**config.mk**
```make
export PLATFORM = ihp-sg13g2
export DESIGN_NAME = dcfifo_wr_arbiter
export DESIGN_NICKNAME = d
export VERILOG_FILES = /design/src/rtl/dcfifo_arb_pkg.sv /design/src/rtl/dcfifo_rr_picker.sv /design/src/rtl/dcfifo_wr_arbiter.sv
export SDC_FILE = /design/constraint.sdc
export NUM_CORES = 1
export LEC_CHECK = 0
export BUFFER_PORTS_ARGS = -buffer_cell sg13g2_buf_4
export CORE_AREA = 20 20 83 86
export CTS_CLUSTER_DIAMETER = 100
export DETAILED_ROUTE_END_ITERATION = 6
export DIE_AREA = 0 0 103 106
export GPL_ROUTABILITY_DRIVEN = 0
export PLACE_DENSITY = 0.83
export SLEW_MARGIN = 20
export SYNTH_ARGS = -nofsm -noshare
export SYNTH_HDL_FRONTEND = slang
export SYNTH_SLANG_ARGS = --single-unit
```
**constraint.sdc**
```tcl
create_clock -name clk -period 1.1 [get_ports clk]
set_input_delay 0.22 -clock clk [delete_from_list [all_inputs] [get_ports clk]]
set_output_delay 0.22 -clock clk [all_outputs]
set_load 0.01 [all_outputs]
```
**src/rtl/dcfifo_arb_pkg.sv**
```systemverilog
// Shared types and helpers for the dcfifo write-side arbiter and its
// round-robin picker.
package dcfifo_arb_pkg;

  typedef enum logic {
    IDLE = 1'b0,
    LOCK = 1'b1
  } arb_state_e;

  // Bit width needed to index n items, never less than one bit.
  function automatic int clog2_min1(input int n);
    return (n <= 1) ? 1 : $clog2(n);
  endfunction

endpackage

```
**src/rtl/dcfifo_rr_picker.sv**
```systemverilog
// Combinational round-robin picker: returns the first set request bit at
// or after ptr+1, wrapping past N-1 back to 0. Intended for reuse by the
// read-side schedulers as well.
module dcfifo_rr_picker
  import dcfifo_arb_pkg::*;
#(
  parameter int N = 4
) (
  input  logic [N-1:0]                req,
  input  logic [clog2_min1(N)-1:0]    ptr,
  output logic                        found,
  output logic [clog2_min1(N)-1:0]    winner
);

  localparam int IDX_W = clog2_min1(N);

  // Lowest set bit overall is the wrap-around fallback; lowest set bit
  // strictly above ptr overrides it (descending scan keeps the lowest).
  always_comb begin
    found  = 1'b0;
    winner = '0;
    for (int j = N - 1; j >= 0; j--) begin
      if (req[j]) begin
        found  = 1'b1;
        winner = IDX_W'(j);
      end
    end
    for (int j = N - 1; j >= 0; j--) begin
      if (req[j] && (j > int'(ptr))) begin
        winner = IDX_W'(j);
      end
    end
  end

endmodule

```
**src/rtl/dcfifo_wr_arbiter.sv**
```systemverilog
// Round-robin arbiter sharing the single write port of a dcfifo among
// REQUESTERS packet sources. A grant is locked for a whole packet and
// packets are cut at MAX_PKT beats with a one-cycle pkt_err pulse.
// Optional macro DCFIFO_WR_ARB_ADMIT_EN: only start a packet when the
// FIFO has room for MAX_PKT words, so a started packet never stalls.
module dcfifo_wr_arbiter
  import dcfifo_arb_pkg::*;
#(
  parameter int REQUESTERS    = 4,
  parameter int WIDTH         = 8,
  parameter int MAX_PKT       = 16,
  parameter int FIFO_NUMWORDS = 256,
  parameter int FIFO_WIDTHU   = 8
) (
  input  logic                              clk,
  input  logic                              areset_n,
  input  logic [REQUESTERS-1:0]             req_valid,
  input  logic [REQUESTERS-1:0]             req_last,
  input  logic [REQUESTERS*WIDTH-1:0]       req_data,
  output logic [REQUESTERS-1:0]             req_ready,
  output logic                              fifo_wrreq,
  output logic [WIDTH-1:0]                  fifo_data,
  input  logic                              fifo_wrfull,
  input  logic [FIFO_WIDTHU-1:0]            fifo_wrusedw,
  output logic                              grant_active,
  output logic [clog2_min1(REQUESTERS)-1:0] grant_idx,
  output logic                              pkt_err
);

  localparam int IDX_W  = clog2_min1(REQUESTERS);
  localparam int CNT_W  = clog2_min1(MAX_PKT + 1);
  localparam int FREE_W = FIFO_WIDTHU + 1;
  localparam logic [CNT_W-1:0] LAST_BEAT = CNT_W'(MAX_PKT - 1);
  localparam logic [IDX_W-1:0] PTR_RST   = IDX_W'(REQUESTERS - 1);

  arb_state_e       state_q, state_d;
  logic [IDX_W-1:0] rr_ptr_q, rr_ptr_d;
  logic [IDX_W-1:0] grant_idx_q, grant_idx_d;
  logic [CNT_W-1:0] beat_cnt_q, beat_cnt_d;
  logic             pkt_err_q, pkt_err_d;
  logic             found;
  logic [IDX_W-1:0] winner;
  logic             admit;
  logic             at_max;
  logic             end_pkt;
  logic [FREE_W-1:0] free_words;
  logic             room_ok;

  dcfifo_rr_picker #(
    .N (REQUESTERS)
  ) u_picker (
    .req    (req_valid),
    .ptr    (rr_ptr_q),
    .found  (found),
    .winner (winner)
  );

  // wrusedw wraps to 0 when the FIFO is completely full, so wrfull forces
  // the free count to zero.
  assign free_words = fifo_wrfull ? '0
                    : FREE_W'(FIFO_NUMWORDS) - {1'b0, fifo_wrusedw};
  assign room_ok    = (free_words >= FREE_W'(MAX_PKT));

`ifdef DCFIFO_WR_ARB_ADMIT_EN
  assign admit = room_ok;
`else
  logic room_unused;
  assign room_unused = room_ok;
  assign admit       = 1'b1;
`endif

  assign grant_active = (state_q == LOCK);
  assign grant_idx    = grant_idx_q;
  assign pkt_err      = pkt_err_q;

  // Only the locked source sees ready, and only while the FIFO has space.
  always_comb begin
    req_ready = '0;
    if (grant_active && !fifo_wrfull) begin
      req_ready[grant_idx_q] = 1'b1;
    end
  end

  assign fifo_wrreq = req_valid[grant_idx_q] & req_ready[grant_idx_q];
  assign fifo_data  = grant_active ? req_data[int'(grant_idx_q)*WIDTH +: WIDTH]
                                   : '0;

  assign at_max  = (beat_cnt_q == LAST_BEAT);
  assign end_pkt = fifo_wrreq & (req_last[grant_idx_q] | at_max);

  // Next-state logic: grant on any admitted request, release on the last
  // or MAX_PKT-th accepted beat; cutting a packet raises pkt_err.
  always_comb begin
    state_d     = state_q;
    rr_ptr_d    = rr_ptr_q;
    grant_idx_d = grant_idx_q;
    beat_cnt_d  = beat_cnt_q;
    pkt_err_d   = 1'b0;
    case (state_q)
      IDLE: begin
        if (found && admit) begin
          state_d     = LOCK;
          grant_idx_d = winner;
          rr_ptr_d    = winner;
          beat_cnt_d  = '0;
        end
      end
      LOCK: begin
        if (fifo_wrreq) begin
          beat_cnt_d = beat_cnt_q + 1'b1;
          if (end_pkt) begin
            state_d   = IDLE;
            pkt_err_d = at_max & ~req_last[grant_idx_q];
          end
        end
      end
    endcase
  end

  // State register with asynchronous clear of every control flop.
  always_ff @(posedge clk or negedge areset_n) begin
    if (!areset_n) begin
      state_q     <= IDLE;
      rr_ptr_q    <= PTR_RST;
      grant_idx_q <= '0;
      beat_cnt_q  <= '0;
      pkt_err_q   <= 1'b0;
    end else begin
      state_q     <= state_d;
      rr_ptr_q    <= rr_ptr_d;
      grant_idx_q <= grant_idx_d;
      beat_cnt_q  <= beat_cnt_d;
      pkt_err_q   <= pkt_err_d;
    end
  end

endmodule

```
**ihp-sg13g2_excerpts/config.mk**
```make
# Some lines of ihp-sg13g2/config.mk
# A value set with ?= is a default, which the design's own settings replace.
export DONT_USE_CELLS += \
sg13g2_lgcp_1 \
sg13g2_sighold \
sg13g2_slgcp_1 \
sg13g2_dfrbp_2
export IO_PLACER_V ?= Metal2
export IO_PLACER_H ?= Metal3
export MIN_ROUTING_LAYER    ?= Metal2
export MAX_ROUTING_LAYER    ?= Metal5
```
**ihp-sg13g2_excerpts/tech.lef**
```lef
# Some lines of ihp-sg13g2/lef/sg13g2_tech.lef
LAYER Metal1
  TYPE ROUTING ;
  DIRECTION HORIZONTAL ;
  PITCH 0.42 ;
  WIDTH 0.16 ;
END Metal1
LAYER Metal2
  TYPE ROUTING ;
  DIRECTION VERTICAL ;
  PITCH 0.48 ;
  WIDTH 0.20 ;
END Metal2
LAYER Metal3
  TYPE ROUTING ;
  DIRECTION HORIZONTAL ;
  PITCH 0.42 ;
  WIDTH 0.20 ;
END Metal3
LAYER Metal4
  TYPE ROUTING ;
  DIRECTION VERTICAL ;
  PITCH 0.48 ;
  WIDTH 0.20 ;
END Metal4
LAYER Metal5
  TYPE ROUTING ;
  DIRECTION HORIZONTAL ;
  PITCH 0.42 ;
  WIDTH 0.20 ;
END Metal5
# Some lines of ihp-sg13g2/lef/sg13g2_stdcell.lef
SITE CoreSite
  CLASS CORE ;
  SIZE 0.48 BY 3.78 ;
END CoreSite
```
**ihp-sg13g2_excerpts/setRC.tcl**
```tcl
# Some lines of ihp-sg13g2/setRC.tcl
# kohm/um and pF/um, for estimates until the routed wires are extracted.
set_layer_rc -layer Metal2 -resistance 2.53519E-03 -capacitance 1.69121E-04
set_layer_rc -layer Metal3 -resistance 1.54329E-03 -capacitance 1.82832E-04
set_layer_rc -layer Metal4 -resistance 6.31424E-04 -capacitance 1.66454E-04
set_layer_rc -layer Metal5 -resistance 6.84051E-04 -capacitance 8.57431E-05
set_wire_rc -signal -resistance 2.07259E-03 -capacitance 1.73072E-04
set_wire_rc -clock -resistance 2.48603E-03 -capacitance 1.44812E-04
```
**ihp-sg13g2_excerpts/cells.lib**
```liberty
/* Parts of the Liberty data used for synthesis and timing (excerpt, values as in the source). It
   holds, for a selection of cell families, the type with the most total area after synthesis of the
   first run. Some cells of the worst setup path after synthesis of the first run are included. Some
   of that path's arcs have their delay table, with only the index points near the path's slews and
   loads. Where several tables fit an arc's edges, the slowest sets its delay; tables that set no
   delay on this path are left out. Further tables are examples, with their first few index points
   only. Everything else is left out. */
/* ihp-sg13g2/lib/sg13g2_stdcell_typ_1p20V_25C.lib */
library (sg13g2_stdcell_typ_1p20V_25C) {
  delay_model : table_lookup;
  capacitive_load_unit (1,pf);
  leakage_power_unit : "1pW";
  time_unit : "1ns";
  voltage_unit : "1V";
  nom_temperature : 25;
  nom_voltage : 1.2;
  operating_conditions (sg13g2_stdcell_typ_1p20V_25C) {
    process : 1;
    temperature : 25;
    voltage : 1.2;
  }
  lu_table_template (TIMING_DELAY_7x7ds1) {
    variable_1 : input_net_transition;
    variable_2 : total_output_net_capacitance;
  }
  power_lut_template (passive_POWER_7x1ds1) {
    variable_1 : input_transition_time;
  }
  cell (sg13g2_and2_1) {
    area : 9.072;
    cell_leakage_power : 137.61;
    pin (X) {
      direction : "output";
      function : "(A*B)";
      max_capacitance : 0.3;
      timing () {
        related_pin : "B";
        timing_sense : positive_unate;
        timing_type : combinational;
        cell_fall (TIMING_DELAY_7x7ds1) {
          index_1 ("0.0186, 0.0966");
          index_2 ("0.001, 0.0234, 0.039");
          values ( \
            "0.0614448, 0.117965, 0.153018", \
            "0.0973659, 0.155017, 0.190214" \
          );
        }
      }
    }
    pin (A) {
      direction : "input";
      capacitance : 0.00254256;
    }
    pin (B) {
      direction : "input";
      capacitance : 0.00253612;
    }
  }
  cell (sg13g2_buf_2) {
    area : 9.072;
    pin (X) {
      direction : "output";
      function : "A";
      max_capacitance : 0.6;
      timing () {
        related_pin : "A";
        timing_sense : positive_unate;
        timing_type : combinational;
        cell_rise (TIMING_DELAY_7x7ds1) {
          index_1 ("0.0186, 0.0966");
          index_2 ("0.001, 0.0468, 0.078");
          values ( \
            "0.0560683, 0.126202, 0.169967", \
            "0.0935084, 0.164723, 0.20844" \
          );
        }
      }
    }
    pin (A) {
      direction : "input";
      capacitance : 0.00261926;
    }
  }
  cell (sg13g2_buf_4) {
    area : 14.5152;
    pin (X) {
      direction : "output";
      function : "A";
      max_capacitance : 1.2;
      timing () {
        related_pin : "A";
        timing_sense : positive_unate;
        timing_type : combinational;
        cell_rise (TIMING_DELAY_7x7ds1) {
          index_1 ("0.0186, 0.0966, 0.174");
          index_2 ("0.001, 0.0936, 0.156");
          values ( \
            "0.0708627, 0.146472, 0.190494", \
            "0.112562, 0.189354, 0.233147", \
            "0.142069, 0.221334, 0.264958" \
          );
        }
      }
    }
    pin (A) {
      direction : "input";
      capacitance : 0.00370215;
    }
  }
  cell (sg13g2_dfrbpq_1) {
    area : 48.9888;
    cell_leakage_power : 510.516;
    pin (Q) {
      direction : "output";
      function : "IQ";
      max_capacitance : 0.3;
      timing () {
        related_pin : "CLK";
        timing_sense : non_unate;
        timing_type : rising_edge;
        cell_rise (TIMING_DELAY_7x7ds1) {
          index_1 ("0.0186, 0.0966");
          index_2 ("0.001, 0.0234");
          values ( \
            "0.156312, 0.221556", \
            "0.193883, 0.259702" \
          );
        }
      }
    }
    pin (CLK) {
      direction : "input";
      capacitance : 0.00276968;
      internal_power () {
        rise_power (passive_POWER_7x1ds1) {
          index_1 ("0.0186, 0.0966, 0.174");
          values ( \
            "0.0110468, 0.0106605, 0.0106869" \
          );
        }
      }
    }
    pin (D) {
      direction : "input";
      capacitance : 0.00141962;
    }
    pin (RESET_B) {
      direction : "input";
      capacitance : 0.00508666;
    }
    ff (IQ,IQN) {
      clear : "RESET_B'";
      clocked_on : "CLK";
      next_state : "D";
    }
  }
  cell (sg13g2_mux4_1) {
    area : 38.1024;
    cell_leakage_power : 464.975;
    pin (X) {
      direction : "output";
      function : "(A0*(!S0*!S1))+(A1*(S0*!S1))+(A2*(!S0*S1))+(A3*(S0*S1))";
      max_capacitance : 0.3;
      timing () {
        related_pin : "S0";
        timing_sense : negative_unate;
        timing_type : combinational;
        when : "(A2 * !A3 * S1)";
        cell_fall (TIMING_DELAY_7x7ds1) {
          index_1 ("0.0186, 0.0966");
          index_2 ("0.001, 0.0234, 0.039");
          values ( \
            "0.194835, 0.275779, 0.316005", \
            "0.234428, 0.315231, 0.355565" \
          );
        }
      }
    }
    pin (A0) {
      direction : "input";
      capacitance : 0.0027824;
    }
    pin (A1) {
      direction : "input";
      capacitance : 0.00275974;
    }
    pin (A2) {
      direction : "input";
      capacitance : 0.00278105;
    }
    pin (A3) {
      direction : "input";
      capacitance : 0.00284281;
    }
    pin (S0) {
      direction : "input";
      capacitance : 0.00824878;
    }
    pin (S1) {
      direction : "input";
      capacitance : 0.00501805;
    }
  }
}
```
Cells and area after synthesis of the first run, for the excerpt's cell types --
Cells by type:
- dfrbpq_1 | number 11, area of all instances 538.9 µm²
- mux4_1 | number 9, area of all instances 342.9 µm²
- and2_1 | number 13, area of all instances 117.9 µm²
- buf_4 | number 1, area of all instances 14.5 µm²
- buf_2 | number 1, area of all instances 9.1 µm²
- types not in the excerpt (22) | number 64, area of all instances 649.4 µm²
- total | number 99, area of all instances 1672.7 µm²

Worst setup path after synthesis of the first run, arc by arc --
No wires, ideal clock.
Start of the path: kind register to output, launch clock arrival 0.0000 ns
Arc by arc:
- dfrbpq_1 | arc CLK->Q, edges rise->rise, input transition 0.0000 ns, fanout 2, output load 0.0127 pF, cell delay 0.1812 ns
- buf_2 | arc A->X, edges rise->rise, input transition 0.0619 ns, fanout 7, output load 0.0388 pF, cell delay 0.1353 ns
- buf_4 | arc A->X, edges rise->rise, input transition 0.0892 ns, fanout 10, output load 0.0697 pF, cell delay 0.1655 ns
- mux4_1 | arc S0->X, edges rise->fall, input transition 0.0855 ns, fanout 1, output load 0.0025 pF, cell delay 0.2341 ns
- and2_1 | arc B->X, edges fall->fall, input transition 0.0370 ns, fanout 1, output load 0.0100 pF, cell delay 0.0928 ns
End of the path: arrival 0.8089 ns, required time 0.8800 ns, path slack 0.0711 ns

==> results of run 1 <==
-- synth_stat cells, types with 2 or more instances --
cell type	instances
dfrbpq_1	11
inv_1	9
nand4_1	3
mux2_1	4
nand2_1	5
mux4_1	9
mux2_2	2
a221oi_1	3
a22oi_1	4
a21oi_1	6
nand3_1	4
o21ai_1	4
nor2b_1	3
nor2_1	6
and2_1	13
buf_1	2
-- worst max-delay path: cells and delay by family (launching register included) --
| kind | cells | cell delay [ns] |
|---|---|---|
| buffers and inverters | 2 | 0.16 |
| DFF | 1 | 0.21 |
| muxes | 1 | 0.14 |
| and+or+nand+nor | 2 | 0.21 |
-- cell type report --
cell class	count	area (um2)
Sequential cell	11	542.5
Clock buffer	3	27.22
Fill cell	160	1002
Inverter	9	48.99
Clock inverter	1	5.443
Timing Repair Buffer	79	1098
Multi-Input combinational cell	74	1051
-- power groups by stage --
stage / combinational (W) / sequential, W / clock, W
floorplan: 0.000936 / 0.000827 / 0
global route: 0.00181 / 0.000853 / 0.000161
detailed placement: 0.00151 / 0.000865 / 0
CTS: 0.00168 / 0.000837 / 0.000149
global placement: 0.00148 / 0.000853 / 0
finish: 0.00170 / 0.000840 / 0.000144
-- cells by family after synthesis --
kind of cell           count (synthesis)
buffers and inverters                 14
and+or+nand+nor                       40
muxes                                 15
AOI/OAI and AO/OA                     19
DFF                                   11
-- state kept, by name, summed over array words and instances, names as in the netlist --
name,flops
beat_cnt_q,5
grant_idx,2
rr_ptr_q,2
grant_active,1
pkt_err,1
-- through the flow --
step                utilization  power [W]
floorplan                     -   0.001764
global placement         0.6880   0.002336
detailed placement       0.6880   0.002377
CTS                      0.7298   0.002666
global route             0.7346   0.002828
finish                   0.7346   0.002683
-- placed cells by master, fill, tap and decap left out --
cell type / instances
dfrbpq_1: 9
mux2_1: 4
or2_1: 1
dfrbpq_2: 2
o21ai_1: 4
nand2_2: 2
nor2b_2: 3
a21oi_1: 5
nor2_1: 5
buf_8: 6
inv_1: 10
a21oi_2: 2
or4_1: 1
buf_1: 12
nor2_2: 1
buf_4: 58
a221oi_1: 3
and3_1: 1
nand2b_1: 1
nand4_1: 3
nand3b_1: 1
buf_2: 6
and2_1: 13
nand3_1: 4
a22oi_1: 4
a21o_1: 1
mux4_1: 9
nand2_1: 3
or2_2: 1
mux2_2: 2
-- per-layer routing --
metal / GRT usage / up-vias / wire (um)
Metal4: 0 / 0 / 88
Metal3: 0.08690 / 23 / 1883
Metal5: 0 / - / 0
Metal2: 0.1766 / 464 / 3011
Metal1: - / 536 / -
-- worst max path at each step --
stage | from | end | slack, ns | cells after the start
CTS | grant_idx[1]$_DFFE_PN0P_ | fifo_wrreq | -0.003 | 5
global route | grant_idx[1]$_DFFE_PN0P_ | fifo_wrreq | -0.06 | 5
finish | grant_idx[1]$_DFFE_PN0P_ | fifo_wrreq | -0.002 | 5
floorplan | grant_idx[0]$_DFFE_PN0P_ | fifo_data[1] | 0.07 | 4
global placement | req_valid[1] | beat_cnt_q[1]$_DFFE_PN0P_ | 0.07 | 5
detailed placement | fifo_wrfull | req_ready[0] | 0.03 | 5
-- repair_timing --
action | 4_1_cts | 5_1_grt
pin swaps | 2 | 4
cloned | 0 | 0
setup buffers | 9 | 1
setup endpoints to repair | 13 | 15
resized for setup | 11 | 6
==> results_dict.tcl, run 1 <==
set metrics [dict create \
    io_pins 68 \
    fp.dieW_um 103 \
    grt_pass1_vias 1088 \
    first_iter_violations 48 \
    worstPathArrival_ns 0.88 \
    slew_viol_final 0 \
    drv_fanout 0 \
    antenna_left 0 \
    placedCellCount 166 \
    netlist_area_um2 1673 \
    reg2reg_from "grant_idx[1]$_DFFE_PN0P_" \
    yosys.cell_types.count 27 \
    antenna_cells 0 \
    synth_top_cell_area_share 0.3222 \
    yosys-top-cells-area "dfrbpq_1 (32%), mux4_1 (21%), and2_1 (7.1%)" \
    ir_drop_uv 11860 \
    finalHoldViolations 0 \
    tns_ns -0.001923 \
    yosysSeqAreaShare 0.3222 \
    place_area_um2 2596 \
    numClockSinks 11 \
    avgSynthCellArea_um2 16.90 \
    crit_path_cell_trace "buf_8, mux2_1, nand3b_1, nand2_2, buf_8" \
    synthMuxAreaShare 0.2723 \
    cp_max_fo 4 \
    worst_path_most_repeated_cell "buf_8" \
    skew_ns 0.003318 \
    dieArea_um2 10920 \
    initial_core_util 0.4433 \
    drive_gt1_frac 0.4689 \
    maxCapViolations 0 \
    num_vias 1023 \
    drc 0 \
    violations "negative setup slack" \
    grt_overflow 0 \
    rows 16 \
    outcome "finished, violations left" \
    fin_crit_sh 1.002 \
    syn_inst 99 \
    yosys_warnings 1 \
    antenna_found_initial 0 \
    slew_headroom 0.9245 \
    core_area_um2 3774 \
    cts_tree "built" \
    p_per_area_nw_per_um2 967.8 \
    h-tree-depth 1 \
    die_y_um 106 \
    holdWs_ns 0.2399 \
    power.switching_w 0.0008161 \
    cpMaxStageDelayCell "dfrbpq_2" \
    port_buffers 59 \
    synth_top_flop_cell "dfrbpq_1" \
    synth_comb_area_leader "multiplexers" \
    synth-compound-area-share 0.1225 \
    grt_pass1_wl_um 7264 \
    viasPerCell 5.780 \
    fin_area_um2 2772 \
    synth_xor_area_frac 0 \
    leakagePower_nw 93.38 \
    rsz0062_at_grt "true" \
    grt_max_degree 9 \
    r2r_cells 7 \
    cts_made_buffers 3 \
    finalNetCount 229 \
    synth-seq-cells 11 \
    fmax_mhz 907.5 \
    syn_to_final_growth_pct 65.73 \
    nWellTaps 0 \
    synth-simple-area-share 0.2169 \
    firstDrtPassIters 4 \
    setup_ws_ns -0.001923 \
    swShare 0.3042 \
    finalWirelength_um 4982 \
    cpPeakStageDelay_ns 0.21 \
    insertion_delay_ns 0.17 \
    synth_nets 150 \
    dp.final_hpwl_um 4315 \
    routedWlPerCell_um 28.15 \
    cts_root_buffer "buf_2" \
    rrSetupSlack_ns 0.07 \
    yosysTopAreaCell "dfrbpq_1" \
    path_class "flop to primary output" \
    pwr-share-clk 0.054 \
    worst_slew_pin_slew_ns 0.1893 \
    final_cells 177 \
    dp_worst_setup_slack_ns 0.03493 \
    pwr-share-seq 0.313 \
    endpoint_kind "primary output" \
    clk_pin_slew_worst_paths_ns 0.07 \
    holdBufCountCts 0 \
    clk_path_buf_depth 2 \
    worstPathRequired_ns 0.88 \
    critical_path.startpoint_type "flop" \
    finalSetupViolCount 1 \
    fin_crit_ns 1.102 \
    r2r_end "beat_cnt_q[4]$_DFFE_PN0P_" \
    internal_power_w 0.001867 \
    hold_class "primary input to async pin" \
    grtUsageTotal 0.06242 \
    p_comb_frac 0.633 \
]
(Power assumes the default switching activity.)
==> run 2, diff against run 1 <==
==> constraint.sdc (replaced) <==
create_clock -name clk -period 1.17 [get_ports clk]
set_input_delay 0.234 -clock clk [delete_from_list [all_inputs] [get_ports clk]]
set_output_delay 0.234 -clock clk [all_outputs]
set_load 0.01 [all_outputs]
==> results_dict.tcl, run 2 (synthesis gave the netlist of run 1 again) <==
set metrics [dict create \
    path_class "flop to primary output" \
    syn_to_final_growth_pct 57.48 \
    fp.dieW_um 103 \
    die_y_um 106 \
    p_comb_frac 0.606 \
    worstSetupEndpoint "fifo_data[4]" \
    io_pins 68 \
    numClockSinks 11 \
    leakagePower_nw 95.68 \
    n_fill_cell 179 \
    dieArea_um2 10920 \
    grt_overflow 0 \
    dp.final_hpwl_um 4385 \
    finalHoldViolations 0 \
    cp_num_buf_inv 2 \
    finalNetCount 221 \
    pwr-share-seq 0.339 \
    reg2reg_from "grant_active$_DFF_PN0_" \
    mostFrequentLayoutCells "buf_4 (59), and2_1 (13), inv_1 (10)" \
    nWellTaps 0 \
    crit_path_cell_trace "buf_8, mux4_1, and2_1, buf_4" \
    antenna_cells 0 \
    finalSetupViolCount 0 \
    cp_num_cells 4 \
    skew_ns 0.001912 \
    rsz0062_at_grt "true" \
    power.switching_w 0.0007288 \
    cts_root_buffer "buf_2" \
    drc 0 \
    viasPerCell 5.828 \
    insertion_delay_ns 0.16 \
    p_per_area_nw_per_um2 900.6 \
    hold_class "primary input to async pin" \
    finalWirelength_um 4898 \
    tns_ns 0 \
    outcome "finished, final reports clean" \
    pwr-share-clk 0.054 \
    clk_path_buf_depth 2 \
    routedWlPerCell_um 28.98 \
    grt_pass1_vias 1025 \
    fin_crit_sh 0.9601 \
    largest_reg_flops 5 \
    port_buffers 59 \
    antenna_found_initial 0 \
    drv_fanout 0 \
    first_iter_violations 33 \
    crit_family "multiplexers" \
    worst_slew_pin_slew_ns 0.1914 \
    slew_viol_final 0 \
    antenna_left 0 \
    fmax_mhz 890.2 \
    cpPeakStageDelay_ns 0.24 \
    cts_tree "built" \
    startpoint "grant_idx[0]$_DFFE_PN0P_" \
    h-tree-depth 1 \
    worstPathRequired_ns 0.94 \
    critical_path.startpoint_type "flop" \
    power_w 0.002373 \
    top_register "beat_cnt_q" \
    cp_max_fo 8 \
    final_cells 169 \
    swShare 0.3072 \
    rows 16 \
    worstPathArrival_ns 0.89 \
    grt_pass1_wl_um 7106 \
    r2r_end "beat_cnt_q[1]$_DFFE_PN0P_" \
    maxCapViolations 0 \
    cpMaxStageDelayCell "mux4_1" \
    clk_pin_slew_worst_paths_ns 0.06 \
    slew_headroom 0.9237 \
    rrSetupSlack_ns 0.20 \
    r2r_cells 5 \
    initial_core_util 0.4433 \
    firstDrtPassIters 4 \
    layout_commonest_cell "buf_4" \
    endpoint_kind "primary output" \
    holdWs_ns 0.2635 \
    drive_gt1_frac 0.4379 \
    internal_power_w 0.001644 \
    cts_made_buffers 3 \
    fin_crit_ns 1.123 \
    core_area_um2 3774 \
    grtUsageTotal 0.05992 \
    ir_drop_uv 7535 \
    grt_max_degree 9 \
    placedCellCount 164 \
    num_vias 985 \
]
run 2: what timing repair did:
item	CTS	global route
hold buffers	0	0
gates resized for setup	4	4
cloned	0	0
setup endpoints to repair	10	12
setup buffers	2	0
run 2: per-stage QoR:
stage,utilization,cell area (um2),setup slack [ns]
after floorplan,-,1673,0.1271
after global placement,0.6793,2564,0.09297
after detailed placement,0.6793,2564,0.06436
after CTS,0.6947,2622,0.0004423
after global routing,0.6981,2635,-0.01680
final,0.6981,2635,0.04665
run 2: worst register-to-register path, stage delays in order (launching register included):
cell and delay, ns:
dfrbpq_1 0.20, buf_1 0.15, inv_1 0.13, a21oi_2 0.13, nand3_1 0.12, mux2_1 0.15
run 2: worst min path at each step:
stage	start	end	slack (ns)	depth (start not counted)
after floorplan	beat_cnt_q[3]$_DFFE_PN0P_	beat_cnt_q[3]$_DFFE_PN0P_	0.29	2
after global placement	beat_cnt_q[3]$_DFFE_PN0P_	beat_cnt_q[3]$_DFFE_PN0P_	0.30	2
after detailed placement	beat_cnt_q[3]$_DFFE_PN0P_	beat_cnt_q[3]$_DFFE_PN0P_	0.31	2
after CTS	areset_n	grant_active$_DFF_PN0_	0.26	1
after global routing	areset_n	grant_active$_DFF_PN0_	0.25	1
final	areset_n	grant_active$_DFF_PN0_	0.26	1
run 2: power by group through the flow:
stage	clock network [W]	registers [W]	logic [W]
3_5_place_dp	0	0.000820	0.00138
4_1_cts	0.000135	0.000802	0.00142
3_3_place_gp	0	0.000806	0.00135
2_1_floorplan	0	0.000778	0.000880
6_report	0.000129	0.000805	0.00144
5_1_grt	0.000149	0.000821	0.00153
run 2: metal layers:
| metal | GRT usage | part of all wire | routed length, um |
|---|---|---|---|
| Metal2 | 0.1720 | 0.61 | 3007 |
| Metal3 | 0.08163 | 0.37 | 1789 |
| Metal4 | 0 | 0.021 | 101 |
| Metal5 | 0 | 0 | 0 |
run 2: layout make-up:
class / instances / area, um2 / area share
Timing Repair Buffer: 71 / 979.8 / 0.3719
Multi-Input combinational cell: 74 / 1031 / 0.3912
Clock buffer: 3 / 27.22 / 0.01033
Inverter: 9 / 48.99 / 0.01860
Clock inverter: 1 / 5.443 / 0.002066
Sequential cell: 11 / 542.5 / 0.2059
==> run 3, diff against run 2 <==
--- a/config.mk
+++ b/config.mk
@@ -11,6 +11,7 @@
 export DETAILED_ROUTE_END_ITERATION = 6
 export DIE_AREA = 0 0 103 106
 export GPL_ROUTABILITY_DRIVEN = 0
+export GPL_TIMING_DRIVEN = 0
 export PLACE_DENSITY = 0.83
 export SLEW_MARGIN = 20
 export SYNTH_ARGS = -nofsm -noshare
==> results_dict.tcl, run 3 (synthesis gave the netlist of run 1 again) <==
set metrics [dict create \
    cts_tree "built" \
    dieArea_um2 10920 \
    cp_num_buf_inv 3 \
    holdWs_ns 0.2333 \
    cp_max_fo 3 \
    insertion_delay_ns 0.19 \
    antenna_left 0 \
    mostFrequentLayoutCells "buf_4 (55), and2_1 (13), inv_1 (10)" \
    p_per_area_nw_per_um2 974.5 \
    numClockSinks 11 \
    syn_to_final_growth_pct 76.46 \
    core_area_um2 3774 \
    endpoint_kind "primary output" \
    finalSetupViolCount 11 \
    nWellTaps 0 \
    grt_pass1_vias 1104 \
    outcome "finished, violations left" \
    num_vias 1134 \
    cp_num_cells 5 \
    finalHoldViolations 0 \
    skew_ns 0.01558 \
    setup_ws_ns -0.06799 \
    maxCapViolations 0 \
    dp.final_hpwl_um 4432 \
    largest_reg_flops 5 \
    clk_pin_slew_worst_paths_ns 0.08 \
    critical_path.startpoint_type "flop" \
    grt_overflow 0 \
    cts_made_buffers 3 \
    power_w 0.002877 \
    worstPathArrival_ns 1.00 \
    worst_slew_pin_slew_ns 0.2375 \
    r2r_cells 7 \
    h-tree-depth 1 \
    die_y_um 106 \
    antenna_cells 0 \
    fin_crit_sh 1.058 \
    clk_path_buf_depth 2 \
    violations "negative setup slack" \
    leakagePower_nw 89.02 \
    drive_gt1_frac 0.4831 \
    finalWirelength_um 5903 \
    cpMaxStageDelayCell "dfrbpq_2" \
    fmax_mhz 807.8 \
    port_buffers 59 \
    grt_pass1_wl_um 8056 \
    hold_class "primary input to async pin" \
    rrSetupSlack_ns 0.02 \
    cpPeakStageDelay_ns 0.25 \
    top_register "beat_cnt_q" \
    drv_fanout 0 \
    io_pins 68 \
    rows 16 \
    ir_drop_uv 6780 \
    worstPathRequired_ns 0.94 \
    fp.dieW_um 103 \
    antenna_found_initial 0 \
    dp_worst_setup_slack_ns -0.2271 \
    drc 0 \
    slew_viol_final 0 \
    routedWlPerCell_um 33.16 \
    crit_family "flip-flops" \
    rsz0062_at_grt "true" \
    crit_path_cell_trace "buf_16, buf_1, mux4_1, and2_1, buf_4" \
    firstDrtPassIters 4 \
    fin_crit_ns 1.238 \
    initial_core_util 0.4433 \
    path_class "flop to primary output" \
    grt_max_degree 9 \
    grtUsageTotal 0.06974 \
    cts_root_buffer "buf_2" \
    slew_headroom 0.9053 \
    viasPerCell 6.371 \
    holdBufCountCts 0 \
    layout_commonest_cell "buf_4" \
    finalNetCount 230 \
    first_iter_violations 138 \
]
==> run 3: cell type report <==
cell class / count / area, um2
buffer: 4 / 90.72
clock buffer: 3 / 27.22
clock inverter: 1 / 5.443
fill: 142 / 821.9
inverter: 9 / 48.99
multi-input combinational: 74 / 1041
sequential: 11 / 544.3
timing repair buffer: 76 / 1194
==> run 3: final timing paths <==
| kind | startpoint | endpoint |
|---|---|---|
| worst max-delay path | grant_idx[0]$_DFFE_PN0P_ | fifo_data[1] |
| worst min-delay path | areset_n | grant_idx[1]$_DFFE_PN0P_ |
| worst max register to register | grant_idx[1]$_DFFE_PN0P_ | beat_cnt_q[2]$_DFFE_PN0P_ |
| worst min register to register | beat_cnt_q[4]$_DFFE_PN0P_ | beat_cnt_q[4]$_DFFE_PN0P_ |
| max in group asynchronous | areset_n | beat_cnt_q[3]$_DFFE_PN0P_ |
| min in group clk | req_valid[2] | rr_ptr_q[1]$_DFFE_PN1P_ |
==> run 3: metrics by stage <==
stage / TNS, ns / area, um2 / instances / util
floorplan: 0 / 1673 / 99 / -
global placement: 0 / 2529 / 158 / 0.6702
detailed placement: -0.9873 / 2558 / 162 / 0.6779
CTS: -0.5001 / 2791 / 173 / 0.7394
global route: -1.132 / 2952 / 178 / 0.7822
finish: -0.4355 / 2952 / 178 / 0.7822
==> run 3: what timing repair did <==
action	CTS	global route
endpoints found under the setup margin	13	13
setup buffers	7	6
pin swaps	1	4
gates resized for setup	18	16
==> run 3: where the power goes <==
part	switching, W	internal (W)	total, W
combinational	0.000677	0.00124	0.00192
sequential	0.0000998	0.000709	0.000809
clock	0.0000946	0.0000542	0.000149
==> run 3: routing by layer <==
metal | share of wire | vias up | global-route usage | routed length, um
Metal4 | 0.059 | 0 | 0.002759 | 346
Metal5 | 0 | - | 0 | 0
Metal3 | 0.35 | 54 | 0.09250 | 2078
Metal2 | 0.59 | 542 | 0.2009 | 3478
Metal1 | - | 538 | - | -
